Note: the PDK is modified. The flow below ran on ASAP7 with modified .lib files, in which the cells' delays, pin capacitances and power were randomly rescaled. The results are therefore not those of the original ASAP7. The other PDK files (.lef, .gds, wire RC) are unchanged.

**config.mk**
```make
export PLATFORM = asap7
export DESIGN_NAME = trig_effi_scan_ctrl
export DESIGN_NICKNAME = d
export VERILOG_FILES = /design/src/rtl/trig_effi_scan_ctrl.sv
export SDC_FILE = /design/constraint.sdc
export NUM_CORES = 1
export LEC_CHECK = 0
export BC_NLDM_LIB_FILES = /design/modified/asap7sc7p5t_AO_RVT_FF_nldm_211120.lib /design/modified/asap7sc7p5t_INVBUF_RVT_FF_nldm_220122.lib /design/modified/asap7sc7p5t_OA_RVT_FF_nldm_211120.lib /design/modified/asap7sc7p5t_SIMPLE_RVT_FF_nldm_211120.lib /design/modified/asap7sc7p5t_SEQ_RVT_FF_nldm_220123.lib
export BUFFER_PORTS_ARGS = -buffer_cell BUFx4_ASAP7_75t_R
export CORE_AREA = 1 1 13 13.2
export CORNER = BC
export CTS_CLUSTER_SIZE = 20
export DETAILED_ROUTE_END_ITERATION = 6
export DIE_AREA = 0 0 14 14.2
export PLACE_DENSITY = 0.67
export SLEW_MARGIN = 20
export SYNTH_ARGS = -nofsm -noshare
export SYNTH_HDL_FRONTEND = slang
export SYNTH_SLANG_ARGS = --single-unit
export TNS_END_PERCENT = 1
```
**constraint.sdc**
```tcl
# times in ps, capacitances in fF
create_clock -name Clk -period 550 [get_ports Clk]
set_clock_uncertainty 10 [all_clocks]
set_input_delay 27.5 -clock Clk [delete_from_list [all_inputs] [get_ports Clk]]
set_output_delay 27.5 -clock Clk [all_outputs]
set_load 5 [all_outputs]
```
**src/rtl/trig_effi_scan_ctrl.sv**
```systemverilog
// trig_effi_scan_ctrl
// -------------------
// Scan scheduler for the trigger-efficiency test block. It steps a
// discriminator threshold DAC code from DacStart to DacEnd in DacStep
// increments. For every point it:
//   - requests a slow-control reload;
//   - waits SETTLE_CYCLES for the analog front end;
//   - runs one measurement and forwards the test block data words to the
//     readout FIFO;
//   - releases the test block.
//
// Optional feature macro: SCAN_TAG_EN
//   defined   : each point is preceded by a tag word
//               {4'hD, 2'b00, code[9:0]}, and the scan ends with a
//               16'hE0E0 trailer word.
//   undefined : ScanData carries test block words only.
//
// Parameters
//   DAC_WIDTH     threshold DAC code width (max 15)
//   SETTLE_CYCLES Clk cycles between ScLoadDone and the measurement (>= 1)
//
// Ports
//   Clk, reset_n            clock, asynchronous active-low reset
//   ScanStart, ScanStop     start level (rising edge acts), one-cycle abort
//   DacStart/DacEnd/DacStep scan range, sampled on scan start
//   DacCode, ScLoadReq      code to slow control, one-cycle reload request
//   ScLoadDone              reload complete pulse
//   TestStart, TestReset_n  test block start level and active-low reset
//   TestDone                test block finished (level)
//   TestDataTransmitDone    one-cycle release pulse to the test block
//   TestData, TestData_en   test block data word stream
//   ScanData, ScanData_en   word stream to the readout FIFO
//   FifoFull                readout FIFO full; words offered while full are dropped
//   ScanBusy, ScanDone      status
//   Overflow                sticky word-drop flag, cleared on scan start
module trig_effi_scan_ctrl #(
  parameter int DAC_WIDTH     = 10,
  parameter int SETTLE_CYCLES = 4000
) (
  input  logic                 Clk,
  input  logic                 reset_n,
  input  logic                 ScanStart,
  input  logic                 ScanStop,
  input  logic [DAC_WIDTH-1:0] DacStart,
  input  logic [DAC_WIDTH-1:0] DacEnd,
  input  logic [DAC_WIDTH-1:0] DacStep,
  output logic [DAC_WIDTH-1:0] DacCode,
  output logic                 ScLoadReq,
  input  logic                 ScLoadDone,
  output logic                 TestStart,
  output logic                 TestReset_n,
  input  logic                 TestDone,
  output logic                 TestDataTransmitDone,
  input  logic [15:0]          TestData,
  input  logic                 TestData_en,
  output logic [15:0]          ScanData,
  output logic                 ScanData_en,
  input  logic                 FifoFull,
  output logic                 ScanBusy,
  output logic                 ScanDone,
  output logic                 Overflow
);

  localparam int CNT_W = (SETTLE_CYCLES > 1) ? $clog2(SETTLE_CYCLES) : 1;
  localparam logic [CNT_W-1:0] SETTLE_LOAD = CNT_W'(SETTLE_CYCLES - 1);

  typedef enum logic [3:0] {
    S_IDLE,
    S_LOAD_SC,
    S_WAIT_SC,
    S_SETTLE,
    S_TAG,
    S_RUN,
    S_WAIT_DONE,
    S_ACK,
    S_NEXT,
    S_TRAILER,
    S_DONE
  } state_t;

  state_t               state_reg, state_next;
  logic [DAC_WIDTH-1:0] dac_code_reg, dac_code_next;
  logic [DAC_WIDTH-1:0] dac_end_reg, dac_end_next;
  logic [DAC_WIDTH-1:0] dac_step_reg, dac_step_next;
  logic [CNT_W-1:0]     settle_cnt_reg, settle_cnt_next;
  logic                 test_start_reg, test_start_next;
  logic                 test_reset_n_reg, test_reset_n_next;
  logic [15:0]          scan_data_reg, scan_data_next;
  logic                 scan_data_en_reg, scan_data_en_next;
  logic                 overflow_reg, overflow_next;
  logic                 scan_start_d_reg;

  logic                 start_edge;
  logic                 stop_hit;
  logic [DAC_WIDTH:0]   dac_sum;
  logic                 emit_req;
  logic [15:0]          emit_word;

  assign start_edge = ScanStart & ~scan_start_d_reg;
  assign stop_hit   = ScanStop && (state_reg != S_IDLE) && (state_reg != S_DONE);
  // One extra bit so a step past the top code shows up as a carry instead
  // of wrapping back to a low code.
  assign dac_sum    = {1'b0, dac_code_reg} + {1'b0, dac_step_reg};

`ifdef SCAN_TAG_EN
  logic [9:0] tag_code;
  if (DAC_WIDTH >= 10) begin : g_tag_trunc
    assign tag_code = dac_code_reg[9:0];
  end else begin : g_tag_ext
    assign tag_code = {{(10 - DAC_WIDTH){1'b0}}, dac_code_reg};
  end
`endif

  always_ff @(posedge Clk or negedge reset_n) begin
    if (!reset_n) begin
      state_reg        <= S_IDLE;
      dac_code_reg     <= '0;
      dac_end_reg      <= '0;
      dac_step_reg     <= '0;
      settle_cnt_reg   <= '0;
      test_start_reg   <= 1'b0;
      test_reset_n_reg <= 1'b0;
      scan_data_reg    <= '0;
      scan_data_en_reg <= 1'b0;
      overflow_reg     <= 1'b0;
      scan_start_d_reg <= 1'b0;
    end else begin
      state_reg        <= state_next;
      dac_code_reg     <= dac_code_next;
      dac_end_reg      <= dac_end_next;
      dac_step_reg     <= dac_step_next;
      settle_cnt_reg   <= settle_cnt_next;
      test_start_reg   <= test_start_next;
      test_reset_n_reg <= test_reset_n_next;
      scan_data_reg    <= scan_data_next;
      scan_data_en_reg <= scan_data_en_next;
      overflow_reg     <= overflow_next;
      scan_start_d_reg <= ScanStart;
    end
  end

  always_comb begin
    state_next        = state_reg;
    dac_code_next     = dac_code_reg;
    dac_end_next      = dac_end_reg;
    dac_step_next     = dac_step_reg;
    settle_cnt_next   = settle_cnt_reg;
    test_start_next   = test_start_reg;
    test_reset_n_next = test_reset_n_reg;
    scan_data_next    = scan_data_reg;
    scan_data_en_next = 1'b0;
    overflow_next     = overflow_reg;
    emit_req          = 1'b0;
    emit_word         = '0;

    case (state_reg)
      S_IDLE: begin
        test_reset_n_next = 1'b0;
        test_start_next   = 1'b0;
        if (start_edge) begin
          dac_code_next = DacStart;
          dac_end_next  = DacEnd;
          dac_step_next = (DacStep == '0) ? DAC_WIDTH'(1) : DacStep;
          overflow_next = 1'b0;
          state_next    = S_LOAD_SC;
        end
      end
      S_LOAD_SC: begin
        test_reset_n_next = 1'b1;
        state_next        = S_WAIT_SC;
      end
      S_WAIT_SC: begin
        if (ScLoadDone) begin
          settle_cnt_next = SETTLE_LOAD;
          state_next      = S_SETTLE;
        end
      end
      S_SETTLE: begin
        if (settle_cnt_reg == '0) begin
`ifdef SCAN_TAG_EN
          state_next = S_TAG;
`else
          state_next = S_RUN;
`endif
        end else begin
          settle_cnt_next = settle_cnt_reg - 1'b1;
        end
      end
`ifdef SCAN_TAG_EN
      S_TAG: begin
        emit_req   = 1'b1;
        emit_word  = {4'hD, 2'b00, tag_code};
        state_next = S_RUN;
      end
      S_TRAILER: begin
        emit_req   = 1'b1;
        emit_word  = 16'hE0E0;
        state_next = S_DONE;
      end
`endif
      S_RUN: begin
        test_start_next = 1'b1;
        state_next      = S_WAIT_DONE;
      end
      S_WAIT_DONE: begin
        if (TestData_en) begin
          emit_req  = 1'b1;
          emit_word = TestData;
        end
        if (TestDone) begin
          test_start_next = 1'b0;
          state_next      = S_ACK;
        end
      end
      S_ACK: begin
        // TestStart is already low here, so the release pulse sends the
        // test block back to idle instead of starting another run.
        state_next = S_NEXT;
      end
      S_NEXT: begin
        if (dac_sum > {1'b0, dac_end_reg}) begin
`ifdef SCAN_TAG_EN
          state_next = S_TRAILER;
`else
          state_next = S_DONE;
`endif
        end else begin
          dac_code_next = dac_sum[DAC_WIDTH-1:0];
          state_next    = S_LOAD_SC;
        end
      end
      S_DONE: begin
        // Keeps the test block out of reset while the host holds ScanStart;
        // after an abort this ends the one-cycle reset pulse.
        test_reset_n_next = ScanStart;
        if (!ScanStart) begin
          state_next = S_IDLE;
        end
      end
      default: begin
        state_next = S_IDLE;
      end
    endcase

    // Abort wins over everything else in the same cycle, including TestDone
    // and any word that would have been forwarded.
    if (stop_hit) begin
      state_next        = S_DONE;
      test_start_next   = 1'b0;
      test_reset_n_next = 1'b0;
      emit_req          = 1'b0;
    end

    // The scan never stalls on a full FIFO: the word is lost and flagged.
    if (emit_req) begin
      if (FifoFull) begin
        overflow_next = 1'b1;
      end else begin
        scan_data_next    = emit_word;
        scan_data_en_next = 1'b1;
      end
    end
  end

  assign DacCode              = dac_code_reg;
  assign ScLoadReq            = (state_reg == S_LOAD_SC);
  assign TestStart            = test_start_reg;
  assign TestReset_n          = test_reset_n_reg;
  assign TestDataTransmitDone = (state_reg == S_ACK);
  assign ScanData             = scan_data_reg;
  assign ScanData_en          = scan_data_en_reg;
  assign ScanBusy             = (state_reg != S_IDLE);
  assign ScanDone             = (state_reg == S_DONE);
  assign Overflow             = overflow_reg;

endmodule

```
**asap7_excerpts/config.mk**
```make
# Some lines of asap7/config.mk
# A value set with ?= is a default, which the design's own settings replace.
export DONT_USE_CELLS          = *x1p*_ASAP7* *xp*_ASAP7*
export DONT_USE_CELLS          += SDF* ICG*
export PLACE_DENSITY ?= 0.60
export MIN_ROUTING_LAYER       ?= M2
export MIN_CLK_ROUTING_LAYER   ?= M4
export MAX_ROUTING_LAYER       ?= M7
```
**asap7_excerpts/tech.lef**
```lef
# Some lines of asap7/lef/asap7_tech_1x_201209.lef
LAYER M1
  TYPE ROUTING ;
  DIRECTION VERTICAL ;
  PITCH 0.036 ;
  WIDTH 0.018 ;
END M1
LAYER M2
  TYPE ROUTING ;
  DIRECTION HORIZONTAL ;
  WIDTH 0.018 ;
  PITCH 0.045 0.036 ;
END M2
LAYER M3
  TYPE ROUTING ;
  DIRECTION VERTICAL ;
  PITCH 0.036 ;
  WIDTH 0.018 ;
END M3
LAYER M4
  TYPE ROUTING ;
  DIRECTION HORIZONTAL ;
  PITCH 0.048 ;
  WIDTH 0.024 ;
END M4
LAYER M5
  TYPE ROUTING ;
  DIRECTION VERTICAL ;
  PITCH 0.048 ;
  WIDTH 0.024 ;
END M5
LAYER M6
  TYPE ROUTING ;
  DIRECTION HORIZONTAL ;
  PITCH 0.064 ;
  WIDTH 0.032 ;
END M6
LAYER M7
  TYPE ROUTING ;
  DIRECTION VERTICAL ;
  PITCH 0.064 ;
  WIDTH 0.032 ;
  TYPE ROUTING ;
  DIRECTION VERTICAL ;
END M7
# Some lines of asap7/lef/asap7sc7p5t_28_R_1x_220121a.lef
SITE asap7sc7p5t
  CLASS CORE ;
  SIZE 0.054 BY 0.270 ;
END asap7sc7p5t
```
**asap7_excerpts/setRC.tcl**
```tcl
# Some lines of asap7/setRC.tcl
# kohm/um and fF/um, for estimates until the routed wires are extracted.
set_layer_rc -layer M2 -resistance 4.62311E-02 -capacitance 1.84542E-01
set_layer_rc -layer M3 -resistance 3.63251E-02 -capacitance 1.53955E-01
set_layer_rc -layer M4 -resistance 2.03083E-02 -capacitance 1.89434E-01
set_layer_rc -layer M5 -resistance 1.93005E-02 -capacitance 1.71593E-01
set_layer_rc -layer M6 -resistance 1.18619E-02 -capacitance 1.76146E-01
set_layer_rc -layer M7 -resistance 1.25311E-02 -capacitance 1.47030E-01
set_wire_rc -signal -resistance 3.23151E-02 -capacitance 1.73323E-01
set_wire_rc -clock -resistance 5.13971E-02 -capacitance 1.44549E-01
```
**asap7_excerpts/modified/cells.lib**
```liberty
/* modified .lib (not the original values) */
/* An excerpt, not the whole library; the values are the modified ones that the flow read. It holds,
   for a selection of cell families, the type with the most total area after synthesis of run 1. It
   also covers part of the worst setup path after layout of run 1. Some of that path's arcs have
   their delay table, with only the index points near the path's slews and loads. Where several
   tables fit an arc's edges, the slowest sets its delay; tables that set no delay on this path are
   left out. Further tables are examples, with their first few index points only. All files have the
   units and conditions of the first. Other cells, attributes and tables are omitted. */
/* /design/modified/asap7sc7p5t_AO_RVT_FF_nldm_211120.lib (modified) */
library (asap7sc7p5t_AO_RVT_FF_nldm_211120) {
  delay_model : table_lookup;
  capacitive_load_unit (1,ff);
  leakage_power_unit : "1pW";
  time_unit : "1ps";
  voltage_unit : "1V";
  input_threshold_pct_fall : 50;
  input_threshold_pct_rise : 50;
  nom_voltage : 0.77;
  output_threshold_pct_fall : 50;
  output_threshold_pct_rise : 50;
  slew_lower_threshold_pct_fall : 10;
  slew_lower_threshold_pct_rise : 10;
  slew_upper_threshold_pct_fall : 90;
  slew_upper_threshold_pct_rise : 90;
  lu_table_template (delay_template_7x7_x1) {
    variable_1 : input_net_transition;
    variable_2 : total_output_net_capacitance;
  }
  power_lut_template (power_template_7x7_x1) {
    variable_1 : input_transition_time;
    variable_2 : total_output_net_capacitance;
  }
  cell (AO21x1_ASAP7_75t_R) {
    area : 0.08748;
    leakage_power () {
      value : 104.159;
    }
    pin (Y) {
      direction : output;
      function : "(A1 * A2) + (B)";
      internal_power () {
        related_pin : "B";
        when : "(!A1 * !A2)";
        rise_power (power_template_7x7_x1) {
          index_1 ("5, 10, 20");
          index_2 ("0.72, 1.44, 2.88");
          values ( \
            "0.124563, 0.130423, 0.135505", \
            "0.118582, 0.123404, 0.128664", \
            "0.11508, 0.119451, 0.125006" \
          );
        }
      }
    }
    pin (A1) {
      direction : input;
      capacitance : 0.669609;
    }
    pin (A2) {
      direction : input;
      capacitance : 0.684907;
    }
    pin (B) {
      direction : input;
      capacitance : 0.68522;
    }
  }
  cell (AOI221x1_ASAP7_75t_R) {
    area : 0.20412;
    pin (Y) {
      direction : output;
      function : "(!A1 * !B1 * !C) + (!A1 * !B2 * !C) + (!A2 * !B1 * !C) + (!A2 * !B2 * !C)";
      timing () {
        related_pin : "A1";
        timing_sense : negative_unate;
        timing_type : combinational;
        when : "(A2 * !B1 * !B2 * !C)";
        cell_fall (delay_template_7x7_x1) {
          index_1 ("10, 20, 40");
          index_2 ("0.72, 1.44, 2.88");
          values ( \
            "25.2345, 30.9038, 41.7579", \
            "30.6843, 36.1634, 47.3624", \
            "39.6807, 46.4732, 58.042" \
          );
        }
      }
    }
    pin (A1) {
      direction : input;
      capacitance : 1.05372;
    }
    pin (A2) {
      direction : input;
      capacitance : 1.00409;
    }
    pin (B1) {
      direction : input;
      capacitance : 1.0563;
    }
    pin (B2) {
      direction : input;
      capacitance : 1.01217;
    }
    pin (C) {
      direction : input;
      capacitance : 1.02961;
    }
  }
}
/* /design/modified/asap7sc7p5t_INVBUF_RVT_FF_nldm_220122.lib (modified) */
library (asap7sc7p5t_INVBUF_RVT_FF_nldm_211120) {
  lu_table_template (delay_template_7x7_x1) {
    variable_1 : input_net_transition;
    variable_2 : total_output_net_capacitance;
  }
  cell (BUFx2_ASAP7_75t_R) {
    area : 0.0729;
    leakage_power () {
      value : 194.832;
    }
    pin (Y) {
      direction : output;
      function : "A";
      timing () {
        related_pin : "A";
        timing_sense : positive_unate;
        timing_type : combinational;
        cell_rise (delay_template_7x7_x1) {
          index_1 ("5, 10");
          index_2 ("1.44, 2.88");
          values ( \
            "14.6296, 17.2662", \
            "16.3875, 19.0174" \
          );
        }
      }
    }
    pin (A) {
      direction : input;
      capacitance : 0.484715;
    }
  }
  cell (INVx1_ASAP7_75t_R) {
    area : 0.04374;
    leakage_power () {
      value : 57.0784;
    }
    pin (Y) {
      direction : output;
      function : "!A";
      timing () {
        related_pin : "A";
        timing_sense : negative_unate;
        timing_type : combinational;
        cell_rise (delay_template_7x7_x1) {
          index_1 ("5, 10, 20");
          index_2 ("0.72, 1.44, 2.88");
          values ( \
            "8.13393, 11.2268, 17.283", \
            "10.4487, 13.8604, 19.8894", \
            "13.7244, 18.2563, 25.3974" \
          );
        }
      }
    }
    pin (A) {
      direction : input;
      capacitance : 0.656367;
    }
  }
}
/* /design/modified/asap7sc7p5t_OA_RVT_FF_nldm_211120.lib (modified) */
library (asap7sc7p5t_OA_RVT_FF_nldm_211120) {
  lu_table_template (delay_template_7x7_x1) {
    variable_1 : input_net_transition;
    variable_2 : total_output_net_capacitance;
  }
  cell (OA21x2_ASAP7_75t_R) {
    area : 0.10206;
    leakage_power () {
      value : 175.222;
    }
    pin (Y) {
      direction : output;
      function : "(A1 * B) + (A2 * B)";
    }
    pin (A1) {
      direction : input;
      capacitance : 0.525603;
    }
    pin (A2) {
      direction : input;
      capacitance : 0.551216;
    }
    pin (B) {
      direction : input;
      capacitance : 0.540873;
    }
  }
  cell (OA222x2_ASAP7_75t_R) {
    area : 0.17496;
    pin (Y) {
      direction : output;
      function : "(A1 * B1 * C1) + (A1 * B1 * C2) + (A1 * B2 * C1) + (A1 * B2 * C2) + (A2 * B1 * C1) + (A2 * B1 * C2) + (A2 * B2 * C1) + (A2 * B2 * C2)";
      timing () {
        related_pin : "C1";
        timing_sense : positive_unate;
        timing_type : combinational;
        when : "(A1 * A2 * B1 * B2 * !C2)";
        cell_fall (delay_template_7x7_x1) {
          index_1 ("40, 80");
          index_2 ("1.44, 2.88");
          values ( \
            "35.12, 37.943", \
            "44.6864, 47.7066" \
          );
        }
      }
    }
    pin (A1) {
      direction : input;
      capacitance : 0.554921;
    }
    pin (A2) {
      direction : input;
      capacitance : 0.517957;
    }
    pin (B1) {
      direction : input;
      capacitance : 0.516909;
    }
    pin (B2) {
      direction : input;
      capacitance : 0.478193;
    }
    pin (C1) {
      direction : input;
      capacitance : 0.519892;
    }
    pin (C2) {
      direction : input;
      capacitance : 0.491512;
    }
  }
}
/* /design/modified/asap7sc7p5t_SIMPLE_RVT_FF_nldm_211120.lib (modified) */
library (asap7sc7p5t_SIMPLE_RVT_FF_nldm_250407) {
  lu_table_template (delay_template_7x7) {
    variable_1 : input_net_transition;
    variable_2 : total_output_net_capacitance;
  }
  power_lut_template (power_template_7x7) {
    variable_1 : input_transition_time;
    variable_2 : total_output_net_capacitance;
  }
  cell (AND2x2_ASAP7_75t_R) {
    area : 0.08748;
    cell_leakage_power : 180.951;
    leakage_power () {
      value : 180.951;
    }
    pin (Y) {
      direction : output;
      function : "(A * B)";
    }
    pin (A) {
      direction : input;
      capacitance : 0.593803;
    }
    pin (B) {
      direction : input;
      capacitance : 0.605862;
    }
  }
  cell (AND5x2_ASAP7_75t_R) {
    area : 0.2916;
    pin (Y) {
      direction : output;
      function : "(A * B * C * D * E)";
      timing () {
        related_pin : "B";
        timing_sense : positive_unate;
        timing_type : combinational;
        cell_rise (delay_template_7x7) {
          index_1 ("10, 20, 40");
          index_2 ("5.76, 11.52");
          values ( \
            "44.9923, 57.2308", \
            "47.7995, 60.0403", \
            "52.7256, 65.1147" \
          );
        }
      }
    }
    pin (A) {
      direction : input;
      capacitance : 1.14096;
    }
    pin (B) {
      direction : input;
      capacitance : 1.09053;
    }
    pin (C) {
      direction : input;
      capacitance : 1.12391;
    }
    pin (D) {
      direction : input;
      capacitance : 1.08894;
    }
    pin (E) {
      direction : input;
      capacitance : 1.07664;
    }
  }
  cell (MAJx2_ASAP7_75t_R) {
    area : 0.13122;
    cell_leakage_power : 279.328;
    leakage_power () {
      value : 279.328;
    }
    pin (Y) {
      direction : output;
      function : "(A * B) + (A * C) + (B * C)";
      timing () {
        related_pin : "A";
        timing_sense : positive_unate;
        timing_type : combinational;
        cell_rise (delay_template_7x7) {
          index_1 ("5, 10, 20");
          index_2 ("1.44, 2.88");
          values ( \
            "18.2529, 21.0769", \
            "19.8393, 22.6589", \
            "22.9774, 25.7886" \
          );
        }
      }
    }
    pin (A) {
      direction : input;
      capacitance : 0.600681;
    }
    pin (B) {
      direction : input;
      capacitance : 1.13814;
    }
    pin (C) {
      direction : input;
      capacitance : 0.980125;
    }
  }
  cell (NAND2x1_ASAP7_75t_R) {
    area : 0.08748;
    cell_leakage_power : 183.287;
    leakage_power () {
      value : 183.287;
    }
    pin (Y) {
      direction : output;
      function : "(!A) + (!B)";
      timing () {
        related_pin : "A";
        timing_sense : negative_unate;
        timing_type : combinational;
        cell_rise (delay_template_7x7) {
          index_1 ("5, 10, 20");
          index_2 ("0.72, 1.44");
          values ( \
            "7.59984, 9.56206", \
            "9.2061, 11.18", \
            "12.0484, 14.3971" \
          );
        }
      }
    }
    pin (A) {
      direction : input;
      capacitance : 1.01424;
    }
    pin (B) {
      direction : input;
      capacitance : 1.01572;
    }
  }
  cell (NOR2x1_ASAP7_75t_R) {
    area : 0.08748;
    cell_leakage_power : 96.3331;
    leakage_power () {
      value : 96.3331;
    }
    pin (Y) {
      direction : output;
      function : "(!A * !B)";
      timing () {
        related_pin : "A";
        timing_sense : negative_unate;
        timing_type : combinational;
        cell_rise (delay_template_7x7) {
          index_1 ("5, 10, 20");
          index_2 ("0.72, 1.44");
          values ( \
            "7.2763, 9.30214", \
            "8.58328, 10.6738", \
            "10.2671, 12.7595" \
          );
        }
      }
      internal_power () {
        related_pin : "B";
        rise_power (power_template_7x7) {
          index_1 ("5, 10");
          index_2 ("0.72, 1.44, 2.88");
          values ( \
            "0.687677, 0.703569, 0.716351", \
            "0.670008, 0.683187, 0.700555" \
          );
        }
      }
    }
    pin (A) {
      direction : input;
      capacitance : 1.07855;
    }
    pin (B) {
      direction : input;
      capacitance : 1.09315;
    }
  }
  cell (OR2x2_ASAP7_75t_R) {
    area : 0.08748;
    cell_leakage_power : 194.374;
    leakage_power () {
      value : 194.374;
    }
    pin (Y) {
      direction : output;
      function : "(A) + (B)";
    }
    pin (A) {
      direction : input;
      capacitance : 0.453554;
    }
    pin (B) {
      direction : input;
      capacitance : 0.451913;
    }
  }
  cell (OR5x1_ASAP7_75t_R) {
    area : 0.11664;
    pin (Y) {
      direction : output;
      function : "(A) + (B) + (C) + (D) + (E)";
      timing () {
        related_pin : "D";
        timing_sense : positive_unate;
        timing_type : combinational;
        cell_fall (delay_template_7x7) {
          index_1 ("5, 10");
          index_2 ("1.44, 2.88, 5.76, 11.52");
          values ( \
            "61.5424, 70.825, 86.1143, 112.631", \
            "63.2257, 72.4846, 87.791, 114.283" \
          );
        }
      }
    }
    pin (A) {
      direction : input;
      capacitance : 0.448199;
    }
    pin (B) {
      direction : input;
      capacitance : 0.412758;
    }
    pin (C) {
      direction : input;
      capacitance : 0.411174;
    }
    pin (D) {
      direction : input;
      capacitance : 0.411495;
    }
    pin (E) {
      direction : input;
      capacitance : 0.443703;
    }
  }
  cell (TIEHIx1_ASAP7_75t_R) {
    area : 0.04374;
    cell_leakage_power : 1.72969;
    leakage_power () {
      value : 1.72969;
    }
    pin (H) {
      direction : output;
      function : "1";
    }
  }
  cell (XOR2x2_ASAP7_75t_R) {
    area : 0.16038;
    cell_leakage_power : 309.131;
    leakage_power () {
      value : 309.131;
    }
    pin (Y) {
      direction : output;
      function : "(A * !B) + (!A * B)";
      timing () {
        related_pin : "A";
        timing_sense : non_unate;
        timing_type : combinational;
        cell_rise (delay_template_7x7) {
          index_1 ("5, 10");
          index_2 ("1.44, 2.88");
          values ( \
            "29.3386, 32.6221", \
            "31.2022, 34.491" \
          );
        }
      }
    }
    pin (A) {
      direction : input;
      capacitance : 0.736911;
    }
    pin (B) {
      direction : input;
      capacitance : 0.800488;
    }
  }
}
/* /design/modified/asap7sc7p5t_SEQ_RVT_FF_nldm_220123.lib (modified) */
library (asap7sc7p5t_SEQ_RVT_FF_nldm_220123) {
  lu_table_template (delay_template_7x7) {
    variable_1 : input_net_transition;
    variable_2 : total_output_net_capacitance;
  }
  power_lut_template (passive_power_template_7x1) {
    variable_1 : input_transition_time;
  }
  cell (DFFASRHQNx1_ASAP7_75t_R) {
    area : 0.37908;
    leakage_power () {
      value : 385.155;
    }
    pin (QN) {
      direction : output;
      function : "IQN";
      timing () {
        related_pin : "CLK";
        timing_sense : non_unate;
        timing_type : rising_edge;
        cell_fall (delay_template_7x7) {
          index_1 ("5, 10, 20");
          index_2 ("2.88, 5.76");
          values ( \
            "55.6404, 67.104", \
            "57.4705, 68.9306", \
            "60.8079, 72.2687" \
          );
        }
      }
    }
    pin (CLK) {
      direction : input;
      capacitance : 0.472963;
      internal_power () {
        when : "(!D * !RESETN * !SETN * !QN)";
        rise_power (passive_power_template_7x1) {
          index_1 ("5, 10");
          values ( \
            "0.54189, 0.534049" \
          );
        }
      }
    }
    pin (D) {
      direction : input;
      capacitance : 0.586023;
    }
    pin (RESETN) {
      direction : input;
      capacitance : 0.754734;
    }
    pin (SETN) {
      direction : input;
      capacitance : 1.09459;
    }
    ff (IQN,IQNN) {
      clear : "!SETN";
      clocked_on : "CLK";
      next_state : "!D";
      preset : "!RESETN";
    }
  }
}
```
(results with the modified .lib)
Yosys cells after proc, flatten, opt, wreduce, memory -nomap -nowiden
Index checks and enable logic that the tools add are counted.

Add/subtract/negate cells: 2. Order comparisons: 1. Eq/ne operators: 18. Multiplexer cells: 31. Bitwise logic cells: 3. Reductions and logical operators: 16.

Operators with widths (number): $pmux W4 S9 (1); $mux W16 (2); $mux W10 (3); $mux W4 (7); $mux W12 (2); $pmux W12 S2 (1); $pmux W10 S2 (1); $eq A4 B3 Y1 const B (3); $logic_not A12 Y1 (1); $mux W1 (12); $ne A3 B3 Y1 const B (4); $reduce_bool A4 Y1 (3); $sub A12 B1 Y12 const B (1); $add A10 B10 Y11 (1); $gt A11 B10 Y1 (1); $logic_not A10 Y1 (1); $eq A4 B2 Y1 const B (2); $eq A4 B4 Y1 const B (2); $ne A2 B2 Y1 const B (4); $pmux W1 S3 (2); $reduce_and A2 Y1 (3); $reduce_and A3 Y1 (2); $reduce_and A5 Y1 (1); $eq A4 B1 Y1 const B (1); 7 further kinds (10).

Flip-flop bits (word level): 67. Output and inout bits: 34.

Longest topological paths before layout
Gate-level depths: netlist of run 1.

Depth in word-level cells: 6. Gate-level depth with buffers: 12.

Least setup slack after synthesis of run 1
OpenSTA, ideal clock, no wires.

Path kind: register -> register. Start point: register dac_code_reg[1] (netlist: DacCode[1]). End point: register dac_code_reg[0] (netlist: DacCode[0]). Arrival time: 480.1 ps. Required time: 530.8 ps. Setup slack: 50.7 ps. Cell stages (with the launch flop): 13. Path buffers: 1. Path through: DFFASRHQNx1 > INVx1 > FAx1 > XOR2x2 > XNOR2x2 > AO221x1 > AO221x1 > OA21x2 > AO221x1 > AOI221x1 > OR3x1 > BUFx6f > AO33x2.

Longest elaborated chain between the ends: 4.

RTL lines: from (decl) (RTL line 82) `logic [DAC_WIDTH-1:0] dac_code_reg, dac_code_next;`; from (signal assigned) (RTL line 129) `dac_code_reg <= dac_code_next;`; $add A10 B10 Y11 (RTL line 103) `assign dac_sum = {1'b0, dac_code_reg} + {1'b0, dac_step_reg};`; $gt A11 B10 Y1 (RTL line 221) `if (dac_sum > {1'b0, dac_end_reg}) begin`; $ne A2 B2 Y1 (no line); $reduce_and A3 Y1 (no line).

No other way between the ends. A chain may end at the register's enable or synchronous reset.

Worst setup path in the final report of run 1
Start point: register dac_code_reg[2] (netlist: DacCode[2]). End point: register dac_code_reg[0] (netlist: DacCode[0]).

Same word-level chain as after synthesis.

The excerpt's cells in the synthesized netlist of run 1
Instances and area: DFFASRHQNx1 (number 67, total area 25.398 sq um); AO21x1 (number 45, total area 3.937 sq um); NOR2x1 (number 43, total area 3.762 sq um); INVx1 (number 61, total area 2.668 sq um); OA21x2 (number 25, total area 2.552 sq um); XOR2x2 (number 15, total area 2.406 sq um); BUFx2 (number 24, total area 1.750 sq um); NAND2x1 (number 19, total area 1.662 sq um); OR2x2 (number 17, total area 1.487 sq um); AND2x2 (number 16, total area 1.400 sq um); MAJx2 (number 8, total area 1.050 sq um); OA222x2 (number 3, total area 0.525 sq um); AND5x2 (number 1, total area 0.292 sq um); AOI221x1 (number 1, total area 0.204 sq um); OR5x1 (number 1, total area 0.117 sq um); TIEHIx1 (number 1, total area 0.044 sq um); other types (22) (number 113, total area 13.647 sq um); all cells (number 460, total area 62.898 sq um).

Worst setup path after layout of run 1, arc by arc
With extracted wires. A load is pins plus wire; the timer also models wire resistance, so a delay can differ from the table's value at that load.

Path kind: register -> register. Clock arrival at the launching flip-flop: 52.5 ps.

Arcs: DFFASRHQNx1 (timing arc CLK to QN, transitions rise to fall, wire delay to the input 0.0 ps, input slew 19.0 ps, fanout 6, load 4.82 fF, cell delay 67.9 ps); OA222x2 (timing arc C1 to Y, transitions fall to fall, wire delay to the input 0.6 ps, input slew 45.7 ps, fanout 2, load 1.06 fF, cell delay 35.7 ps); OR5x1 (timing arc D to Y, transitions fall to fall, wire delay to the input 0.1 ps, input slew 9.9 ps, fanout 3, load 3.05 fF, cell delay 73.2 ps); AOI21x1 (timing arc A2 to Y, transitions fall to rise, wire delay to the input 0.5 ps, input slew 43.3 ps, fanout 4, load 3.05 fF, cell delay 39.0 ps); OR3x1 (timing arc A to Y, transitions rise to rise, wire delay to the input 0.2 ps, input slew 50.8 ps, fanout 1, load 1.29 fF, cell delay 32.6 ps); AO31x2 (timing arc A2 to Y, transitions rise to rise, wire delay to the input 0.1 ps, input slew 19.5 ps, fanout 2, load 1.91 fF, cell delay 35.3 ps); AND5x2 (timing arc B to Y, transitions rise to rise, wire delay to the input 0.2 ps, input slew 22.1 ps, fanout 2, load 1.92 fF, cell delay 40.1 ps); AOI221x1 (timing arc A1 to Y, transitions rise to fall, wire delay to the input 0.2 ps, input slew 18.2 ps, fanout 3, load 2.30 fF, cell delay 41.8 ps); OR3x2 (timing arc C to Y, transitions fall to fall, wire delay to the input 0.1 ps, input slew 59.5 ps, fanout 9, load 7.99 fF, cell delay 77.3 ps); AO33x2 (timing arc B1 to Y, transitions fall to fall, wire delay to the input 1.5 ps, input slew 51.2 ps, fanout 1, load 0.67 fF, cell delay 70.7 ps).

Arrival time: 569.5 ps. Required time: 587.8 ps. Setup slack: 18.3 ps.

(results with the modified .lib)
==> summary.md, run 1 <==
| Metric | Value |
|---|---|
| Actual slew at the worst max-slew pin | `approximately 210 ps` |
| CTS tree | `built` |
| Setup_tns | `0 ps` |
| Setup Viol. Count Final | `0` |
| Site Rows | `44` |
| Worst Hold Depth | `4` |
| Hold Fails Final Rpt | `0` |
| CP arrival | `569 ps` |
| Peak supply drop | `~4.9 mV` |
| Fin worst setup slack | `18.33 ps` |
| I/O pin count | `88` |
| Via count | `4854` |
| CP max stage delay | `77 ps` |
| Most frequent cells in the layout | `BUFx4, DFFASRHQNx1, TIEHIx1` |
| WS Path Type | `reg -> reg` |
| Pwr/cell area | `22230 nW/µm²` |
| Clk sinks | `67` |
| Pleak | `0.08945 µW` |
| Synth Cell Area | `between 60 and 70 µm²` |
| Global-route wire length before repair | `2148 µm` |
| Clock tree buffer depth | `2` |
| Share of cells above drive strength 1 | `40.77%` |
| Fin crit period | `531.7 ps` |
| Slew Limit Fails | `0` |
| Clk pwr share | `7.2%` |
| Post-DP Area | `75.83 µm²` |
| Setup bufs post-CTS | `0` |
| Combinational power share | `62.4%` |
| Worst slew margin | `33.19%` |
| Mapped Cells | `460` |
| Hold Path Class | `in -> reg` |
| RSZ-0062 raised after global routing | `no` |
| DP HPWL | `about 980 µm` |
| #FFs+latches synth | `67` |
| Die W | `~14 µm` |
| Worst path cell trace | `OA222x2, OR5x1, AOI21x1, OR3x1, AO31x2, AND5x2, AOI221x1, OR3x2, AO33x2` |
| Cts bufs inserted | `9` |
| Post-synthesis sequential area ratio | `40.38%` |
| Die area | `slightly below 200 µm²` |
| Number of global-route vias before repair | `4569` |
| Multi-input combinational cell area | `32.91 µm²` |
| Max cap viols | `0` |
| DR DRC count | `0` |
| Synth-to-layout area growth | `27.70%` |
| Post-route clock period utilization | `96.67%` |
| Fin area | `approximately 80 µm²` |
| CTS root buffer | `BUFx4` |
| GRT Util Overall | `between 8 and 9%` |
| TritonRoute pass-1 iters | `4` |
| # fillers | `~760` |
| Slowest CP cell | `OR3x2` |
| Buf/Inv on CP | `0` |
| WL final | `1327 µm` |
| Die height | `14.20 µm` |
| Syn_area_per_cell | `0.1367 µm²` |
| Flop pwr share | `30.4%` |
| Switch share | `31.87%` |
| Max reg flops | `16` |
| Int Pwr | `approximately 1200 µW` |
| Critical Path Stages | `9` |
| WL per Instance | `about 1.8 µm` |
| H-tree depth | `3` |
| Port Buf Inserts | `between 80 and 90` |
| R2R cell count | `9` |
| Non-filler cells, final | `around 740` |
| Req. time, crit path | `~590 ps` |
| Iter 0 DRT Violations | `102` |
| Total of warnings raised by yosys | `1` |
| Switching pwr | `about 570 µW` |
| Setup WS pre-CTS | `between 3 and 4 ps` |
| Placed cells | `a little under 700` |
| Synth cell types | `38` |
| Total gr overflow | `0` |
| Register Area | `25.40 µm²` |
| Core Area | `around 140 µm²` |
| # diodes | `0` |
| Worst setup EP type | `register` |
| Largest net degree at the start of global routing | `60` |
| Max Fclk | `about 1900 MHz` |
| Final-stage net count | `700` |
| Startpoint types | `register` |
| Starting Density | `44.36%` |
| Commonest non-fill, non-tap cell in the layout | `BUFx4` |
| CTS clk-pin slew, worst paths | `19 ps` |
| DR vias/cell | `between 6 and 7` |
| Outcome | `finished, final reports clean` |
| Gpl congestion | `0.5297` |
| Worst-path fanout max | `9` |
| Delay-heaviest family, CP | `simple AND/OR/NAND/NOR gates` |
| Worst skew pair latency | `53 ps` |
| Final ANT Viol Nets | `0` |
power by group through the flow:
stage / clock network (µW) / registers, µW / logic [µW]
floorplan: 0 / 519 / 983
global placement: 0 / 550 / 1100
detailed placement: 0 / 551 / 1100
CTS: 131 / 542 / 1110
global route: 137 / 549 / 1150
finish: 129 / 542 / 1110
worst paths after layout:
kind	startpoint	to	slack, ps
worst max-delay path	DacCode[2]	DacCode[0]	18
worst min-delay path	ScLoadDone	settle_cnt_reg[11]	2
worst max register to register	DacCode[2]	DacCode[0]	18
worst min register to register	settle_cnt_reg[11]	settle_cnt_reg[11]	35
max in group asynchronous	reset_n	dac_step_reg[5]	466
min in group asynchronous	reset_n	DacCode[7]	4
final cells by class:
| type | count | area share [%] |
|---|---|---|
| inverter | 61 | 3.322 |
| tie | 67 | 3.649 |
| tap | 88 | 3.195 |
| sequential | 67 | 31.62 |
| timing repair buffer | 133 | 15.39 |
| clock inverter | 6 | 0.6172 |
| multi-input combinational | 306 | 40.97 |
| clock buffer | 10 | 1.234 |
synthesized netlist by cell type:
master        n  area [µm²]
AOI22x1       5      0.7290
XNOR2x1       1      0.1750
AO221x1       6      0.8748
OA21x2       25       2.552
OA222x2       3      0.5249
OAI21x1       6      0.6998
AO22x1        1      0.1312
DFFASRHQNx1  67       25.40
OR4x1         7      0.7144
FAx1          1      0.2041
OA22x2        1      0.1458
XOR2x2       15       2.406
XNOR2x2      14       2.245
AO31x2        1      0.2333
AND2x2       16       1.400
AO21x1       45       3.937
OR3x1        16       1.400
AO33x2        1      0.1458
AOI221x1      1      0.2041
OA211x2      11       1.283
AND4x1        8      0.8165
MAJx2         8       1.050
BUFx2        24       1.750
OA33x2        1      0.1458
AND5x1        3      0.3499
OAI22x1       2      0.2916
INVx1        61       2.668
OR5x1         1      0.1166
OR2x2        17       1.487
AND3x1       12       1.050
BUFx6f        1      0.1458
AND5x2        1      0.2916
NOR2x1       43       3.762
AO32x1        7      0.8165
NAND2x1      19       1.662
OA221x2       1      0.2333
TIEHIx1       1     0.04374
AOI21x1       7      0.8165
through the flow:
stage               hold WS [ps]  power (µW)  utilization (%)
floorplan                 -2.615        1502                -
finish                     1.534        1785            56.65
global placement           27.36        1646            53.49
global route              0.1460        1839            56.65
CTS                     0.004677        1788            56.64
detailed placement         27.25        1653            53.49
cells by family (layout without fill, tap and decap cells):
family | after synthesis | count (layout) | synth area share, %
xor gates and xnor gates | 30 | 30 | 7.673
adders and majority gates | 9 | 9 | 1.994
AOI/OAI and AO/OA | 124 | 124 | 21.88
buffers and inverters | 86 | 210 | 7.255
DFF | 67 | 67 | 40.38
and+or+nand+nor | 143 | 143 | 20.75
other | 1 | 67 | 0.06954
worst register-to-register path, delay by kind of cell (launching register included):
family          cells  stage delay, ps
compound gates      5             225
simple gates        4             224
flops               1              68
per-layer routing:
layer  up-vias  wire (µm)  global-route usage, %
M7           -          0                      0
M1        1866          -                      -
M3         277        638                  16.60
M2        2640        499                  18.78
M4          71        109                  2.366
M5           0         79                  3.862
M6           0          0                      0
repair_timing:
| action | 4_1_cts | 5_1_grt |
|---|---|---|
| hold buffers | 41 | 0 |
| resized for setup | 0 | 1 |
| endpoints found under the hold margin | 102 | 0 |
| setup endpoints to repair | 0 | 6 |
Note: power is estimated with default switching activity, not from simulation.
==> run 2: changes to the inputs <==
- CTS_BUF_LIST: default -> BUFx4_ASAP7_75t_R
(results with the modified .lib)
==> run 2 against run 1 <==
Against the previous run: fmax barely moved; largest cell class unchanged; design area barely moved; register-to-register slack barely moved.
==> summary.md, run 2 (synthesis results as in run 1) <==
| Metric | Value |
|---|---|
| DR DRC count | `0` |
| Setup Viol. Count Final | `0` |
| Worst slew margin | `33.17%` |
| Max reg flops | `16` |
| Worst setup EP type | `register` |
| Peak supply drop | `4.911 mV` |
| M4 routed WL | `108 µm` |
| Die area | `around 200 µm²` |
| Number of global-route vias before repair | `4569` |
| Startpoint types | `register` |
| Gr busiest metal | `M2` |
| M3 wire length | `635 µm` |
| Global-route wire length before repair | `about 2100 µm` |
| CTS root buffer | `BUFx4` |
| Int Pwr | `~1200 µW` |
| WS Path Type | `reg -> reg` |
| WL final | `1324 µm` |
| Pwr/cell area | `22250 nW/µm²` |
| Share of cells above drive strength 1 | `40.77%` |
| RSZ-0062 raised after global routing | `no` |
| # diodes | `0` |
| Iter 0 DRT Violations | `127` |
| Pleak | `0.08952 µW` |
| M4 Use GR | `2.366%` |
| Switch share | `31.81%` |
| Final-stage net count | `700` |
| Worst skew pair latency | `53 ps` |
| Flop pwr share | `30.3%` |
| Via count | `4843` |
| Max Fclk | `1882 MHz` |
| Most frequent cells in the layout | `BUFx4, DFFASRHQNx1, TIEHIx1` |
| I/O pin count | `88` |
| Worst-path fanout max | `9` |
| Core Area | `141.8 µm²` |
| Clk sinks | `between 60 and 70` |
| CTS tree | `built` |
| DRT M2 WL | `500 µm` |
| Synth-to-layout area growth | `27.75%` |
| CP arrival | `569 ps` |
| H-tree depth | `3` |
| Outcome | `finished, final reports clean` |
| GRT Util Overall | `8.475%` |
| Fin crit period | `531.5 ps` |
| Die height | `14.20 µm` |
| Site Rows | `44` |
| CTS clk-pin slew, worst paths | `19 ps` |
| Port Buf Inserts | `87` |
| TritonRoute pass-1 iters | `4` |
| Starting Density | `44.36%` |
| DR vias/cell | `6.562` |
| Largest net degree at the start of global routing | `60` |
| Commonest non-fill, non-tap cell in the layout | `BUFx4` |
| Clk pwr share | `under 10%` |
| Post-route clock period utilization | `between 90% and 100%` |
| Hold Fails Final Rpt | `0` |
| Clock tree buffer depth | `2` |
| Max cap viols | `0` |
| Switching pwr | `approximately 570 µW` |
| GRT M3 Usage | `16.60%` |
| M2 GRT Util | `18.78%` |
| Slew Limit Fails | `0` |
| DP HPWL | `between 900 and 1000 µm` |
| Setup_tns | `0 ps` |
| WL per Instance | `1.794 µm` |
| Req. time, crit path | `588 ps` |
| Die W | `14 µm` |
| Combinational power share | `62.3%` |
| Gpl congestion | `0.5297` |
| Cts bufs inserted | `9` |
| Non-filler cells, final | `738` |
| Actual slew at the worst max-slew pin | `around 210 ps` |
| Placed cells | `681` |
| Total gr overflow | `0` |
| Final ANT Viol Nets | `0` |
| Hold Path Class | `in -> reg` |
-- run 2: worst max-delay path, cell delays in order, from the launching register on --
cell and delay, ps:
DFFASRHQNx1 68, OA222x2 36, OR5x1 73, AOI21x1 39, OR3x1 33, AO31x2 35, AND5x2 40, AOI221x1 41
OR3x2 77, AO33x2 71
-- run 2: path summary, 6_finish.rpt --
| path | startpoint | to | slack, ps | cells past startpoint |
|---|---|---|---|---|
| hold / removal | ScLoadDone | settle_cnt_reg[11] | 2 | 4 |
| hold reg to reg | settle_cnt_reg[11] | settle_cnt_reg[11] | 35 | 1 |
| min in group asynchronous | reset_n | DacCode[7] | 4 | 3 |
| max in group asynchronous | reset_n | dac_step_reg[5] | 465 | 4 |
| setup reg to reg | DacCode[2] | DacCode[0] | 19 | 9 |
| setup / recovery | DacCode[2] | DacCode[0] | 19 | 9 |
-- run 2: metal layers --
layer | vias to the layer above | part of all wire (%)
M1 | 1866 | -
M2 | 2634 | 38
M3 | 270 | 48
M4 | 73 | 8.2
M5 | 0 | 6.0
M6 | 0 | 0
M7 | - | 0
-- run 2: power by group through the flow --
stage / clock [µW] / combinational (µW) / sequential (µW)
final: 131 / 1110 / 542
after global routing: 140 / 1150 / 549
after CTS: 134 / 1110 / 542
after detailed placement: 0 / 1100 / 551
after global placement: 0 / 1100 / 550
after floorplan: 0 / 983 / 519
-- run 2: what timing repair did --
action,CTS,global route
hold buffers,41,0
endpoints found under the hold margin,102,0
resized for setup,0,1
setup buffers,0,0
endpoints found under the setup margin,0,6
-- run 2: area by class of cell --
cell class                 count  area (µm²)
clock inverter                 6      0.4957
sequential                    67       25.40
tap                           88       2.566
timing repair buffer         133       12.36
tie                           67       2.931
clock buffer                  10       1.021
multi-input combinational    306       32.91
fill                         754       61.43
inverter                      61       2.668
-- run 2: through the flow --
step / setup WS [ps] / hold slack, ps / total power, µW / cell area, µm² / util [%]
2_1_floorplan: 50.71 / -2.615 / 1502 / 65.79 / -
3_3_place_gp: 12.45 / 27.36 / 1646 / 75.83 / 53.49
3_5_place_dp: 3.357 / 27.25 / 1653 / 75.83 / 53.49
4_1_cts: 1.387 / 0.005086 / 1790 / 80.34 / 56.66
5_1_grt: 1.752 / 0.1605 / 1842 / 80.35 / 56.67
6_report: 18.54 / 1.803 / 1787 / 80.35 / 56.67
